[src/rtl/ldm_stm_sequencer_pkg.sv]
// ldm_stm_sequencer_pkg
// Shared definitions for the LDM/STM multi-register transfer sequencer:
//   - state_t : sequencer state encoding (ST_ABORT exists only when
//               MOC_TIMEOUT_EN is defined)
//   - IR_*    : bit positions of the addressing-mode-4 instruction fields
//   - mode_t  : addressing modes, encoded as {P, U}
package ldm_stm_sequencer_pkg;

   typedef enum logic [3:0] {
      ST_IDLE,
      ST_SETUP,
      ST_ADDR,
      ST_XFER,
      ST_LDWR,
      ST_NEXT,
      ST_WB,
      ST_DONE
`ifdef MOC_TIMEOUT_EN
      , ST_ABORT
`endif
   } state_t;

   localparam int IR_P     = 24;
   localparam int IR_U     = 23;
   localparam int IR_S     = 22;
   localparam int IR_W     = 21;
   localparam int IR_L     = 20;
   localparam int IR_RN_HI = 19;
   localparam int IR_RN_LO = 16;

   // {P, U}: P = pre-index, U = increment
   typedef enum logic [1:0] {
      MODE_DA = 2'b00,
      MODE_IA = 2'b01,
      MODE_DB = 2'b10,
      MODE_IB = 2'b11
   } mode_t;

endpackage

[src/rtl/ldm_stm_sequencer_reg_list_scan.sv]
// reg_list_scan
// Combinational scan of a register list.
//   list  in  NREG  register list (bit i = register i)
//   idx   out 4     index of the lowest set bit (0 when list is empty)
//   none  out 1     list is empty
//   count out 5     number of set bits
module reg_list_scan #(
   parameter int NREG = 16
) (
   input  logic [NREG-1:0] list,
   output logic [3:0]      idx,
   output logic            none,
   output logic [4:0]      count
);

   always_comb begin
      idx   = '0;
      count = '0;
      // Walk downwards so the last hit written is the lowest set bit.
      for (int i = NREG - 1; i >= 0; i--) begin
         if (list[i]) begin
            idx = 4'(i);
         end
      end
      for (int i = 0; i < NREG; i++) begin
         count = count + 5'(list[i]);
      end
   end

   assign none = ~|list;

endmodule

[src/rtl/ldm_stm_sequencer.sv]
// ldm_stm_sequencer
// Multi-register transfer sequencer for ARM addressing mode 4 (LDM/STM).
// On start it latches the instruction fields and base, walks the register
// list lowest-first issuing one mov/moc memory transfer per register, then
// optionally writes back the base register and pulses done.
//
// Optional feature: define MOC_TIMEOUT_EN to add a watchdog that aborts a
// transfer after TO_CYCLES XFER cycles without moc.
//
// Ports:
//   clk     in   system clock (rising edge)
//   clr     in   asynchronous active-high reset
//   start   in   one-cycle request, sampled in IDLE only
//   ir      in   mode-4 instruction word
//   base    in   current value of Rn, sampled with start
//   moc     in   memory operation complete
//   busy    out  high in every state except IDLE
//   done    out  one-cycle pulse on normal completion
//   abort   out  one-cycle pulse on watchdog expiry (0 without the watchdog)
//   addr    out  address for MAR (valid with mar_ld)
//   mar_ld  out  MAR load strobe
//   mdr_ld  out  MDR load strobe
//   r_w     out  1 = read (LDM), 0 = write (STM), valid during mov
//   mov     out  memory request strobe
//   rf_sel  out  register-file select
//   rf_ld   out  register-file write strobe
//   wb_val  out  base writeback value
//   wb_ld   out  base writeback strobe (target Rn)
module ldm_stm_sequencer
   import ldm_stm_sequencer_pkg::*;
#(
   parameter int ADDR_W     = 32,
   parameter int NREG       = 16,
   parameter int WORD_BYTES = 4,
   parameter int TO_CYCLES  = 255
) (
   input  logic              clk,
   input  logic              clr,
   input  logic              start,
   input  logic [31:0]       ir,
   input  logic [ADDR_W-1:0] base,
   input  logic              moc,
   output logic              busy,
   output logic              done,
   output logic              abort,
   output logic [ADDR_W-1:0] addr,
   output logic              mar_ld,
   output logic              mdr_ld,
   output logic              r_w,
   output logic              mov,
   output logic [3:0]        rf_sel,
   output logic              rf_ld,
   output logic [ADDR_W-1:0] wb_val,
   output logic              wb_ld
);

   state_t            state_reg, state_next;

   logic              p_reg, u_reg, w_reg, l_reg;
   logic [3:0]        rn_reg;
   logic [NREG-1:0]   list_reg;
   logic [ADDR_W-1:0] base_reg;
   logic [ADDR_W-1:0] addr_reg;
   logic [ADDR_W-1:0] wb_val_reg;

   logic [3:0]        scan_idx;
   logic              scan_none;
   logic [4:0]        scan_cnt;

   logic [ADDR_W-1:0] span;
   logic [ADDR_W-1:0] setup_addr;
   logic [NREG-1:0]   cur_onehot;
   logic [NREG-1:0]   list_left;
   mode_t             mode;

   // Bits of ir that carry nothing for this block (S is deliberately ignored).
   logic              unused_ir;
   assign unused_ir = ^{ir[31:25], ir[IR_S], ir[15:0]};

   reg_list_scan #(
      .NREG (NREG)
   ) u_scan (
      .list  (list_reg),
      .idx   (scan_idx),
      .none  (scan_none),
      .count (scan_cnt)
   );

   assign span       = ADDR_W'(scan_cnt) * ADDR_W'(WORD_BYTES);
   assign mode       = mode_t'({p_reg, u_reg});
   assign cur_onehot = NREG'(1) << scan_idx;
   assign list_left  = list_reg & ~cur_onehot;

   // Lowest address touched; transfers always ascend from here.
   always_comb begin
      setup_addr = base_reg;
      case (mode)
         MODE_IA: setup_addr = base_reg;
         MODE_IB: setup_addr = base_reg + ADDR_W'(WORD_BYTES);
         MODE_DA: setup_addr = base_reg - span + ADDR_W'(WORD_BYTES);
         MODE_DB: setup_addr = base_reg - span;
         default: setup_addr = base_reg;
      endcase
   end

   // ---------------------------------------------------------------- state
   always_ff @(posedge clk or posedge clr) begin
      if (clr) begin
         state_reg <= ST_IDLE;
      end else begin
         state_reg <= state_next;
      end
   end

   // ------------------------------------------------------------- datapath
   always_ff @(posedge clk or posedge clr) begin
      if (clr) begin
         p_reg      <= 1'b0;
         u_reg      <= 1'b0;
         w_reg      <= 1'b0;
         l_reg      <= 1'b0;
         rn_reg     <= '0;
         list_reg   <= '0;
         base_reg   <= '0;
         addr_reg   <= '0;
         wb_val_reg <= '0;
      end else begin
         case (state_reg)
            ST_IDLE: begin
               if (start) begin
                  p_reg    <= ir[IR_P];
                  u_reg    <= ir[IR_U];
                  w_reg    <= ir[IR_W];
                  l_reg    <= ir[IR_L];
                  rn_reg   <= ir[IR_RN_HI:IR_RN_LO];
                  list_reg <= ir[NREG-1:0];
                  base_reg <= base;
               end
            end
            ST_SETUP: begin
               addr_reg   <= setup_addr;
               // span is zero for an empty list, so this yields base then.
               wb_val_reg <= u_reg ? (base_reg + span) : (base_reg - span);
            end
            ST_NEXT: begin
               addr_reg <= addr_reg + ADDR_W'(WORD_BYTES);
               list_reg <= list_left;
            end
            default: ;
         endcase
      end
   end

`ifdef MOC_TIMEOUT_EN
   localparam int TO_W = $clog2(TO_CYCLES + 1);
   logic [TO_W-1:0] to_cnt_reg;
   logic            to_expire;

   // Cleared in ADDR, which is the only way into XFER.
   always_ff @(posedge clk or posedge clr) begin
      if (clr) begin
         to_cnt_reg <= '0;
      end else if (state_reg == ST_ADDR) begin
         to_cnt_reg <= '0;
      end else if (state_reg == ST_XFER && !moc) begin
         to_cnt_reg <= to_cnt_reg + TO_W'(1);
      end
   end

   // True on the XFER cycle whose missing moc brings the count to TO_CYCLES.
   assign to_expire = (to_cnt_reg == TO_W'(TO_CYCLES - 1));
`else
   localparam int unused_to_cycles = TO_CYCLES;
`endif

   // ------------------------------------------------------------ next state
   always_comb begin
      state_next = state_reg;
      case (state_reg)
         ST_IDLE:  if (start) state_next = ST_SETUP;
         ST_SETUP: begin
            if (scan_none) begin
               state_next = w_reg ? ST_WB : ST_DONE;
            end else begin
               state_next = ST_ADDR;
            end
         end
         ST_ADDR:  state_next = ST_XFER;
         ST_XFER: begin
            if (moc) begin
               state_next = l_reg ? ST_LDWR : ST_NEXT;
            end
`ifdef MOC_TIMEOUT_EN
            else if (to_expire) begin
               state_next = ST_ABORT;
            end
`endif
         end
         ST_LDWR:  state_next = ST_NEXT;
         ST_NEXT: begin
            if (|list_left) begin
               state_next = ST_ADDR;
            end else begin
               state_next = w_reg ? ST_WB : ST_DONE;
            end
         end
         ST_WB:    state_next = ST_DONE;
         ST_DONE:  state_next = ST_IDLE;
`ifdef MOC_TIMEOUT_EN
         ST_ABORT: state_next = ST_IDLE;
`endif
         default:  state_next = ST_IDLE;
      endcase
   end

   // --------------------------------------------------------------- outputs
   always_comb begin
      busy   = (state_reg != ST_IDLE);
      done   = 1'b0;
      addr   = '0;
      mar_ld = 1'b0;
      mdr_ld = 1'b0;
      r_w    = 1'b0;
      mov    = 1'b0;
      rf_sel = '0;
      rf_ld  = 1'b0;
      wb_ld  = 1'b0;
      case (state_reg)
         ST_ADDR: begin
            mar_ld = 1'b1;
            addr   = addr_reg;
            rf_sel = scan_idx;
            mdr_ld = ~l_reg;           // STM: capture register data now
         end
         ST_XFER: begin
            mov    = 1'b1;
            r_w    = l_reg;
            mdr_ld = l_reg & moc;      // LDM: capture memory data on completion
         end
         ST_LDWR: begin
            rf_ld  = 1'b1;
            rf_sel = scan_idx;
         end
         ST_WB: begin
            wb_ld  = 1'b1;
            rf_sel = rn_reg;
         end
         ST_DONE: done = 1'b1;
         default: ;
      endcase
   end

`ifdef MOC_TIMEOUT_EN
   assign abort = (state_reg == ST_ABORT);
`else
   assign abort = 1'b0;
`endif

   assign wb_val = wb_val_reg;

endmodule

[config.mk]
export PLATFORM = asap7
export DESIGN_NAME = ldm_stm_sequencer
export DESIGN_NICKNAME = d
export VERILOG_FILES = /design/src/rtl/ldm_stm_sequencer_pkg.sv /design/src/rtl/ldm_stm_sequencer_reg_list_scan.sv /design/src/rtl/ldm_stm_sequencer.sv
export SDC_FILE = /design/constraint.sdc
export NUM_CORES = 1
export LEC_CHECK = 0
export ABC_AREA = 1
export BUFFER_PORTS_ARGS = -buffer_cell BUFx3_ASAP7_75t_R
export CORE_ASPECT_RATIO = 1.2
export CORE_UTILIZATION = 49
export CORNER = TC
export DETAILED_ROUTE_END_ITERATION = 12
export GPL_ROUTABILITY_DRIVEN = 1
export GPL_TIMING_DRIVEN = 1
export PLACE_DENSITY = 0.73
export SLEW_MARGIN = 20
export SYNTH_ARGS = -nofsm -noshare
export SYNTH_HDL_FRONTEND = slang
export SYNTH_HIERARCHICAL = 1
export SYNTH_MINIMUM_KEEP_SIZE = 0
export SYNTH_SLANG_ARGS = --single-unit
export TNS_END_PERCENT = 1
[constraint.sdc]
# times in ps, capacitances in fF
create_clock -name clk -period 1008 [get_ports clk]
set_input_delay 50.4 -clock clk [delete_from_list [all_inputs] [get_ports clk]]
set_output_delay 50.4 -clock clk [all_outputs]
set_load 10 [all_outputs]
==> flow_summary.ini, run 1 <==
[detailed_routing]
routed_wire_length_per_instance_um = 2.22
detailedRoute.firstIterationViolations = 330
detailroute.via_count = 13600
antenna_violating_nets_post_route = 0
drt_wl_total_um = 4160
dr.pass1.iters = 4
drt-vias-per-instance = 7.27
drc = 0

[critical_path]
setup.worst_path.end_class = flip-flop
path_max_fanout = 4
critical_path_s_most_frequent_cell = FAx1
critPathSlowestCell = FAx1
r2r.worst_path.cells = 31
timing.critical_path.required_ps = 1074
crit-reg2reg-launch = list_reg[11]$_DFFE_PP0P_
regToRegEndpoint = wb_val[22]$_DFFE_PP0P_
timing.critical_path.from_type = flip-flop
rrSetupSlack_ps = 22
cp_num_buf_inv = 9
arrival_ps = 1052
critPathKind = flip-flop to flip-flop
path_delay_family = adder cells
cp_slowest_stage_delay_ps = 70

[cts]
clk-insertion-delay-late_ps = 87
maximum_root_to_sink_buffer_count = 2
clock-root-buffer = BUFx4
cts.reportedPaths.clkPinSlew_ps = 16
number_of_buffers_created_by_cts = 17
clock_sinks = 123
tritoncts = done
htree_levels = 4

[global_routing]
grt_first_pass_wirelength_um = 6430
grt_pass1_vias = 12300
global_route.overflow_total = 0
grt_util_all_layers = 0.121
grt_start_max_net_pins = 124

[yosys]
ys_seq_elements = 123
async_reset_ff_frac = 1.00
netlist.top_cell.by_area = DFFASRHQNx1
post_synth.cell_area_avg_um2 = 0.119
synth_top_flop_cell = DFFASRHQNx1
synth.top_cells.by_area = DFFASRHQNx1 (28%), NOR2x1 (8.2%), AO21x1 (7.3%), AND3x1 (6.5%), XOR2x2 (6.1%)
gate_count_post_synth = 1403
synth_warnings = 33
synth-seq-area-share = 0.279
synth_largest_type_area_fraction = 0.279
synth_cell_type_count = 45
synth.cell_area_um2 = 167

[run]
drv_cap = 0

[timing]
drv_slew = 0
worst_clock_skew_ps = 5.27
fin_crit_sh = 0.978
setup_viol_count_final = 0
unrepaired_setup_endpoints_after_global_routing = yes
timing_hold_violations_final = 0
post_route_setup_tns_ps = 0
fmax_ghz = 1.01
timing.max_slew.rel_slack = 0.285
worstMarginPinSlew_ps = 229
timing.final.crit_period_ps = 986

[floorplan]
die_area_um2 = 419
die_w_um = 18.9
rows = 74
dieHeight_um = 22.2
initial_utilization = 0.498
core_area_um2 = 336
num_io_pins = 145

[place]
hpwl_um = 3100
buffer_ports.inserted = 135
dpl.cell_count = 1757
routability_congestion_estimate_from_global_placement = 0.588

[worst_hold_path]
min_delay_worst_endpoint = list_reg[15]$_DFFE_PP0P_
worstHoldStart = ir[15]
worstHoldPathCells = 3
min_path_type = primary input to flip-flop

[layout]
fillers = 1825
fin_cells = 1875
design.final.nets = 1797
syn_to_final_growth_pct = 18.2
antennaDiodeCount = 0
share_of_post_route_cells_with_drive_strength_above_1 = 0.268

[status]
run_status = completed
==> cells by family after synthesis <==
kind of cell | share of synthesized area
adder cells (fa/ha/maj) | 0.0191
other | 0.000524
buffers and inverters | 0.0981
flip-flops | 0.279
AO/OA/AOI/OAI | 0.267
AND/OR/NAND/NOR | 0.270
XOR/XNOR | 0.0655
==> final cells by class <==
cell class / count / area, µm² / area share
Multi-Input combinational cell: 972 / 104 / 0.528
Sequential cell: 123 / 46.6 / 0.236
Timing Repair Buffer: 250 / 21.5 / 0.109
Inverter: 226 / 10.2 / 0.0519
Tie cell: 124 / 5.42 / 0.0275
Tap cell: 148 / 4.32 / 0.0219
Clock buffer: 21 / 3.99 / 0.0202
Clock inverter: 11 / 1.05 / 0.00532
==> worst max-delay path by stage <==
| stage | depth (start not counted) | from | end | slack [ps] |
|---|---|---|---|---|
| detailed placement | 31 | list_reg[13]$_DFFE_PP0P_ | wb_val[22]$_DFFE_PP0P_ | -8 |
| finish | 31 | list_reg[11]$_DFFE_PP0P_ | wb_val[22]$_DFFE_PP0P_ | 22 |
| global placement | 31 | list_reg[13]$_DFFE_PP0P_ | wb_val[22]$_DFFE_PP0P_ | 4 |
| floorplan | 31 | list_reg[0]$_DFFE_PP0P_ | wb_val[28]$_DFFE_PP0P_ | 7 |
| CTS | 31 | list_reg[13]$_DFFE_PP0P_ | wb_val[28]$_DFFE_PP0P_ | 0.2 |
| global route | 31 | list_reg[11]$_DFFE_PP0P_ | wb_val[22]$_DFFE_PP0P_ | -25 |
==> repair_timing <==
| action | in CTS | in global routing |
|---|---|---|
| gates resized for setup | 3 | 5 |
| endpoints found under the hold margin | 57 | 32 |
| hold buffers | 68 | 6 |
| pin swaps | 6 | 10 |
| setup endpoints to repair | 4 | 15 |
| setup buffers | 3 | 7 |
| cloned | 0 | 0 |
==> worst reg2reg max path: cells and delay by family (launching register included) <==
family	cells	stage delay (ps)
AOI/OAI and AO/OA	2	36
xor gates and xnor gates	1	23
adders and majority gates	9	409
buffers and inverters	9	174
DFF	1	66
and+or+nand+nor	10	258
==> synthesized netlist by cell type, types with 2 or more instances <==
cell,number
INVx4,2
BUFx2,71
AOI22x1,7
OR4x1,7
OA21x2,31
NAND2x1,101
OAI21x1,63
AOI211x1,3
XOR2x2,63
AOI221x1,2
AO221x1,27
AND3x1,124
NOR2x1,157
NAND3x1,14
AND2x2,39
INVx1,215
NAND2x2,4
AOI21x1,75
XNOR2x2,3
BUFx3,4
INVx3,4
DFFASRHQNx1,123
NOR3x1,6
AND4x1,9
XOR2x1,2
OA22x2,4
AO22x1,13
FAx1,15
AO32x1,10
OR3x1,11
INVx2,5
AO21x1,140
OAI22x1,18
NOR2x2,4
OA211x2,8
BUFx6f,4
AND5x1,7
==> routing by layer <==
metal  wire [µm]  global-route usage  vias up
M1             -                   -     5119
M2          1480               0.268     7502
M3          2160               0.262      903
M4           418              0.0277       98
M5           100              0.0277        0
M6             0                   0        0
M7             0                   0        -
==> cells in the final DEF, fill, tap and decap left out, types with 5 or more instances in the layout <==
cell         count
INVx1          210
BUFx3          173
NOR2x1         157
AO21x1         140
DFFASRHQNx1    123
TIEHIx1        123
AND3x1         120
NAND2x1        101
AOI21x1         75
BUFx2           75
XOR2x2          63
OAI21x1         63
AND2x2          39
OA21x2          31
AO221x1         27
OAI22x1         18
BUFx10          17
FAx1            15
NAND3x1         14
AO22x1          13
OR3x1           11
AO32x1          10
AND4x1           9
INVx2            9
OA211x2          8
AND5x1           7
AOI22x1          7
OR4x1            7
NOR3x1           6
INVx3            6
INVx4            6
INVx5            5
==> per-stage QoR <==
| stage | cell area, µm² | hold WS, ps | setup WS (ps) | util |
|---|---|---|---|---|
| 3_3_place_gp | 185 | 56.4 | 4.38 | 0.551 |
| 6_report | 197 | 8.57 | 22.4 | 0.588 |
| 5_1_grt | 197 | 2.90 | -25.1 | 0.588 |
| 2_1_floorplan | 172 | 54.8 | 7.09 | - |
| 3_5_place_dp | 185 | 56.7 | -8.39 | 0.551 |
| 4_1_cts | 195 | 0.319 | 0.194 | 0.582 |
Power of run 1 is not shown: default switching activity piles up to over one toggle a cycle in this logic, so the estimate is an artifact.
==> run 2: changes to the inputs <==
--- a/config.mk
+++ b/config.mk
@@ -7,7 +7,7 @@
 export LEC_CHECK = 0
 export ABC_AREA = 1
 export BUFFER_PORTS_ARGS = -buffer_cell BUFx3_ASAP7_75t_R
-export CORE_ASPECT_RATIO = 1.2
+export CORE_MARGIN = 1
 export CORE_UTILIZATION = 49
 export CORNER = TC
 export DETAILED_ROUTE_END_ITERATION = 12
==> run 2 against run 1 <==
Net effect:
- final area fell by 0.10%
- non-clock buffer count unchanged
- critical path depth decreased by 1
- die area about the same
==> flow_summary.ini, run 2 (synthesis results as in run 1) <==
[critical_path]
r2r.worst_path.cells = 30
timing.critical_path.from_type = flip-flop
timing.critical_path.required_ps = 1068
path_max_fanout = 4
setup.worst_path.end_class = flip-flop
critPathSlowestCell = FAx1
critPathKind = flip-flop to flip-flop
cp_slowest_stage_delay_ps = 72
arrival_ps = 1044
critical_path_s_most_frequent_cell = FAx1

[status]
run_status = completed

[timing]
timing_hold_violations_final = 0
worst_hold_slack_ps = 8.47
unrepaired_setup_endpoints_after_global_routing = yes
fin_crit_sh = 0.976
fmax_ghz = 1.02
post_route_setup_tns_ps = 0
drv_slew = 0
timing.max_slew.rel_slack = 0.268
worstMarginPinSlew_ps = 234
setup_viol_count_final = 0
worst_clock_skew_ps = 6.14
timing.final.crit_period_ps = 984

[run]
drv_cap = 0

[detailed_routing]
detailroute.via_count = 13600
detailedRoute.firstIterationViolations = 314
antenna_violating_nets_post_route = 0
dr.pass1.iters = 4
drc = 0
drt-vias-per-instance = 7.32
routed_wire_length_per_instance_um = 2.22
drt_wl_total_um = 4130

[place]
buffer_ports.inserted = 135
hpwl_um = 3020
dpl_cell_area_um2 = 185
routability_congestion_estimate_from_global_placement = 0.614

[global_routing]
grt_pass1_vias = 12300
grt_start_max_net_pins = 64
grt_first_pass_wirelength_um = 6340
global_route.overflow_total = 0
grt_util_all_layers = 0.120

[cts]
maximum_root_to_sink_buffer_count = 2
cts.reportedPaths.clkPinSlew_ps = 16
clk-insertion-delay-late_ps = 88
htree_levels = 4
clock-root-buffer = BUFx4
number_of_buffers_created_by_cts = 17
tritoncts = done
clock_sinks = 123

[layout]
area.sequential_um2 = 46.6
share_of_post_route_cells_with_drive_strength_above_1 = 0.271
antennaDiodeCount = 0
most-common-layout-cells = INVx1 (206), BUFx3 (177), NOR2x1 (157), AO21x1 (140)
design.final.nets = 1797
postLayoutCellArea_um2 = 197
syn_to_final_growth_pct = 18.1
multiInputGateArea_um2 = 105
layout.cells.most_common = INVx1
fillers = 1890

[floorplan]
core_area_um2 = 338
die_w_um = 20.5
dieHeight_um = 20.5
num_io_pins = 145
initial_utilization = 0.494
rows = 68
die_area_um2 = 419

[worst_hold_path]
min_path_type = primary input to asynchronous set/reset pin
## run 2: cell type report
type | instances | area share
sequential | 123 | 0.236
clock inverter | 14 | 0.0101
tie | 124 | 0.0275
timing repair buffer | 250 | 0.106
inverter | 226 | 0.0523
clock buffer | 18 | 0.0175
multi-input combinational | 972 | 0.531
tap | 136 | 0.0201
## run 2: what timing repair did
action,CTS,global route
endpoints found under the hold margin,71,3
endpoints found under the setup margin,7,18
pin swaps,10,13
resized for setup,8,9
setup buffers,4,8
hold buffers,70,3
## run 2: critical path, delay by kind of cell (launching register included)
family	cells	cell delay, ps
buffers and inverters	9	177
xor gates and xnor gates	1	28
and+or+nand+nor	9	245
AOI/OAI and AO/OA	2	26
adders and majority gates	9	411
DFF	1	64
## run 2: path summary, 6_finish.rpt
| kind | startpoint | endpoint | slack, ps |
|---|---|---|---|
| max in group asynchronous | clr | base_reg[16]$_DFFE_PP0P_ | 818 |
| min in group clk | ir[15] | list_reg[15]$_DFFE_PP0P_ | 9 |
| setup / recovery | list_reg[11]$_DFFE_PP0P_ | wb_val[25]$_DFFE_PP0P_ | 24 |
| hold / removal | clr | addr_reg[0]$_DFFE_PP0P_ | 8 |
| setup reg to reg | list_reg[11]$_DFFE_PP0P_ | wb_val[25]$_DFFE_PP0P_ | 24 |
| hold reg to reg | wb_val[7]$_DFFE_PP0P_ | wb_val[7]$_DFFE_PP0P_ | 57 |
## run 2: routing by layer
metal	vias up	wire (µm)	GRT usage
M1	5120	-	-
M2	7383	1540	0.303
M3	1026	1920	0.226
M4	110	545	0.0324
M5	0	119	0.0278
M6	0	0	0
M7	-	0	0
## run 2: per-stage QoR
stage	utilization	setup WS, ps	cells
3_3_place_gp	0.546	-3.04	1746
4_1_cts	0.579	1.71	1852
2_1_floorplan	-	7.09	1525
3_5_place_dp	0.546	-15.1	1746
6_report	0.583	24.2	1863
5_1_grt	0.583	-17.9	1863
Power of run 2 is left out for the same reason.
==> run 3: changes to the inputs <==
==> constraint.sdc (replaced) <==
# times in ps, capacitances in fF
create_clock -name clk -period 1008 [get_ports clk]
set_input_delay 100.8 -clock clk [delete_from_list [all_inputs] [get_ports clk]]
set_output_delay 100.8 -clock clk [all_outputs]
set_load 10 [all_outputs]
==> run 3 against run 2 <==
Net effect:
- routed wire length fell by 2.3%
- fmax rose by 0.17%
- die area unchanged
- clock-buffer cell count up 1
- cell count down 3.9%
- register-to-register slack gained 2 ps
- first-iteration DRC count shrank 3.5%
- final area shrank 2.7%
- non-clock buffer count down 73
- core utilization down 1.6 points
- via count fell by 2.7%
- critical path type unchanged
==> flow_summary.ini, run 3 (synthesis results as in run 1) <==
[status]
run_status = completed

[critical_path]
critPathSlowestCell = FAx1
setup.worst_path.end = wb_val[25]$_DFFE_PP0P_
timing.critical_path.required_ps = 1068
critical_path_s_most_frequent_cell = FAx1
regToRegEndpoint = wb_val[25]$_DFFE_PP0P_
timing.critical_path.depth = 30
cp_slowest_stage_delay_ps = 70
critPathKind = flip-flop to flip-flop
timing.critical_path.from_type = flip-flop
startpoint = list_reg[11]$_DFFE_PP0P_
path_delay_family = adder cells
cp_num_buf_inv = 9
rrSetupSlack_ps = 26
arrival_ps = 1042
crit-reg2reg-launch = list_reg[11]$_DFFE_PP0P_
path_max_fanout = 4
r2r.worst_path.cells = 30
setup.worst_path.end_class = flip-flop

[layout]
postLayoutCoreUtil = 0.567
syn_to_final_growth_pct = 14.9
layout.cells.most_common = INVx1
most-common-layout-cells = INVx1 (210), BUFx3 (175), NOR2x1 (157), AO21x1 (140)
antennaDiodeCount = 0
design.final.nets = 1724
fillers = 1878
share_of_post_route_cells_with_drive_strength_above_1 = 0.236
postLayoutCellArea_um2 = 192

[place]
buffer_ports.inserted = 135
hpwl_um = 3020
routability_congestion_estimate_from_global_placement = 0.625
dpl_cell_area_um2 = 185

[timing]
worst_hold_slack_ps = 13.1
worstMarginPinSlew_ps = 265
worst_clock_skew_ps = 6.12
drv_slew = 0
unrepaired_setup_endpoints_after_global_routing = yes
fmax_ghz = 1.02
timing_hold_violations_final = 0
timing.max_slew.rel_slack = 0.172
setup_viol_count_final = 0
timing.final.crit_period_ps = 982
fin_crit_sh = 0.974
post_route_setup_tns_ps = 0

[detailed_routing]
detailedRoute.firstIterationViolations = 303
wl_m2_um = 1520
drt-vias-per-instance = 7.42
antenna_violating_nets_post_route = 0
dr.pass1.iters = 4
detailroute.via_count = 13300
routed_wire_length_per_instance_um = 2.26
drc = 0
dr_wl_m3_um = 1910
drt_wl_total_um = 4040
m4WireLength_um = 513

[global_routing]
global_route.overflow_total = 0
grt_first_pass_wirelength_um = 6260
grt_pass1_vias = 11900
grt_util_all_layers = 0.119
grt_start_max_net_pins = 71

[cts]
holdBufCountCts = 0
clk-insertion-delay-late_ps = 88
maximum_root_to_sink_buffer_count = 2
number_of_buffers_created_by_cts = 17
clock-root-buffer = BUFx4
htree_levels = 4
tritoncts = done
clock_sinks = 123
cts.reportedPaths.clkPinSlew_ps = 16

[floorplan]
dieHeight_um = 20.5
initial_utilization = 0.494
core_area_um2 = 338
die_w_um = 20.5
rows = 68
num_io_pins = 145
die_area_um2 = 419

[run]
drv_cap = 0

[worst_hold_path]
min_path_type = primary input to asynchronous set/reset pin
-- run 3: worst min path at each step --
| stage | cells past startpoint | slack [ps] | endpoint |
|---|---|---|---|
| floorplan | 1 | 55 | wb_val[11]$_DFFE_PP0P_ |
| global placement | 1 | 57 | wb_val[7]$_DFFE_PP0P_ |
| detailed placement | 1 | 57 | wb_val[11]$_DFFE_PP0P_ |
| CTS | 2 | 28 | base_reg[0]$_DFFE_PP0P_ |
| global route | 2 | 5 | wb_val[1]$_DFFE_PP0P_ |
| finish | 2 | 13 | wb_val[1]$_DFFE_PP0P_ |
-- run 3: area by class of cell --
| class | count | area, µm² | share of cell area |
|---|---|---|---|
| tie | 124 | 5.42 | 0.0283 |
| multi-input combinational | 972 | 104 | 0.544 |
| inverter | 226 | 10.2 | 0.0534 |
| sequential | 123 | 46.6 | 0.243 |
| tap | 136 | 3.97 | 0.0207 |
| timing repair buffer | 177 | 16.0 | 0.0832 |
| clock buffer | 19 | 3.78 | 0.0197 |
| clock inverter | 13 | 1.53 | 0.00798 |
-- run 3: timing repair --
item | in CTS | in global routing
setup buffers | 4 | 6
pin swaps | 5 | 11
endpoints found under the setup margin | 11 | 18
resized for setup | 5 | 5
-- run 3: metrics by stage --
step / instances / worst slack [ps]
finish: 1790 / 25.8
detailed placement: 1746 / -14.9
CTS: 1782 / 1.78
global route: 1790 / -13.9
floorplan: 1525 / 7.09
global placement: 1746 / -7.76
-- run 3: metal layers --
layer / part of all wire / track usage
M7: 0 / 0
M6: 0 / 0
M5: 0.024 / 0.0249
M4: 0.13 / 0.0338
M3: 0.47 / 0.232
M2: 0.38 / 0.291
Power of run 3 is left out for the same reason.
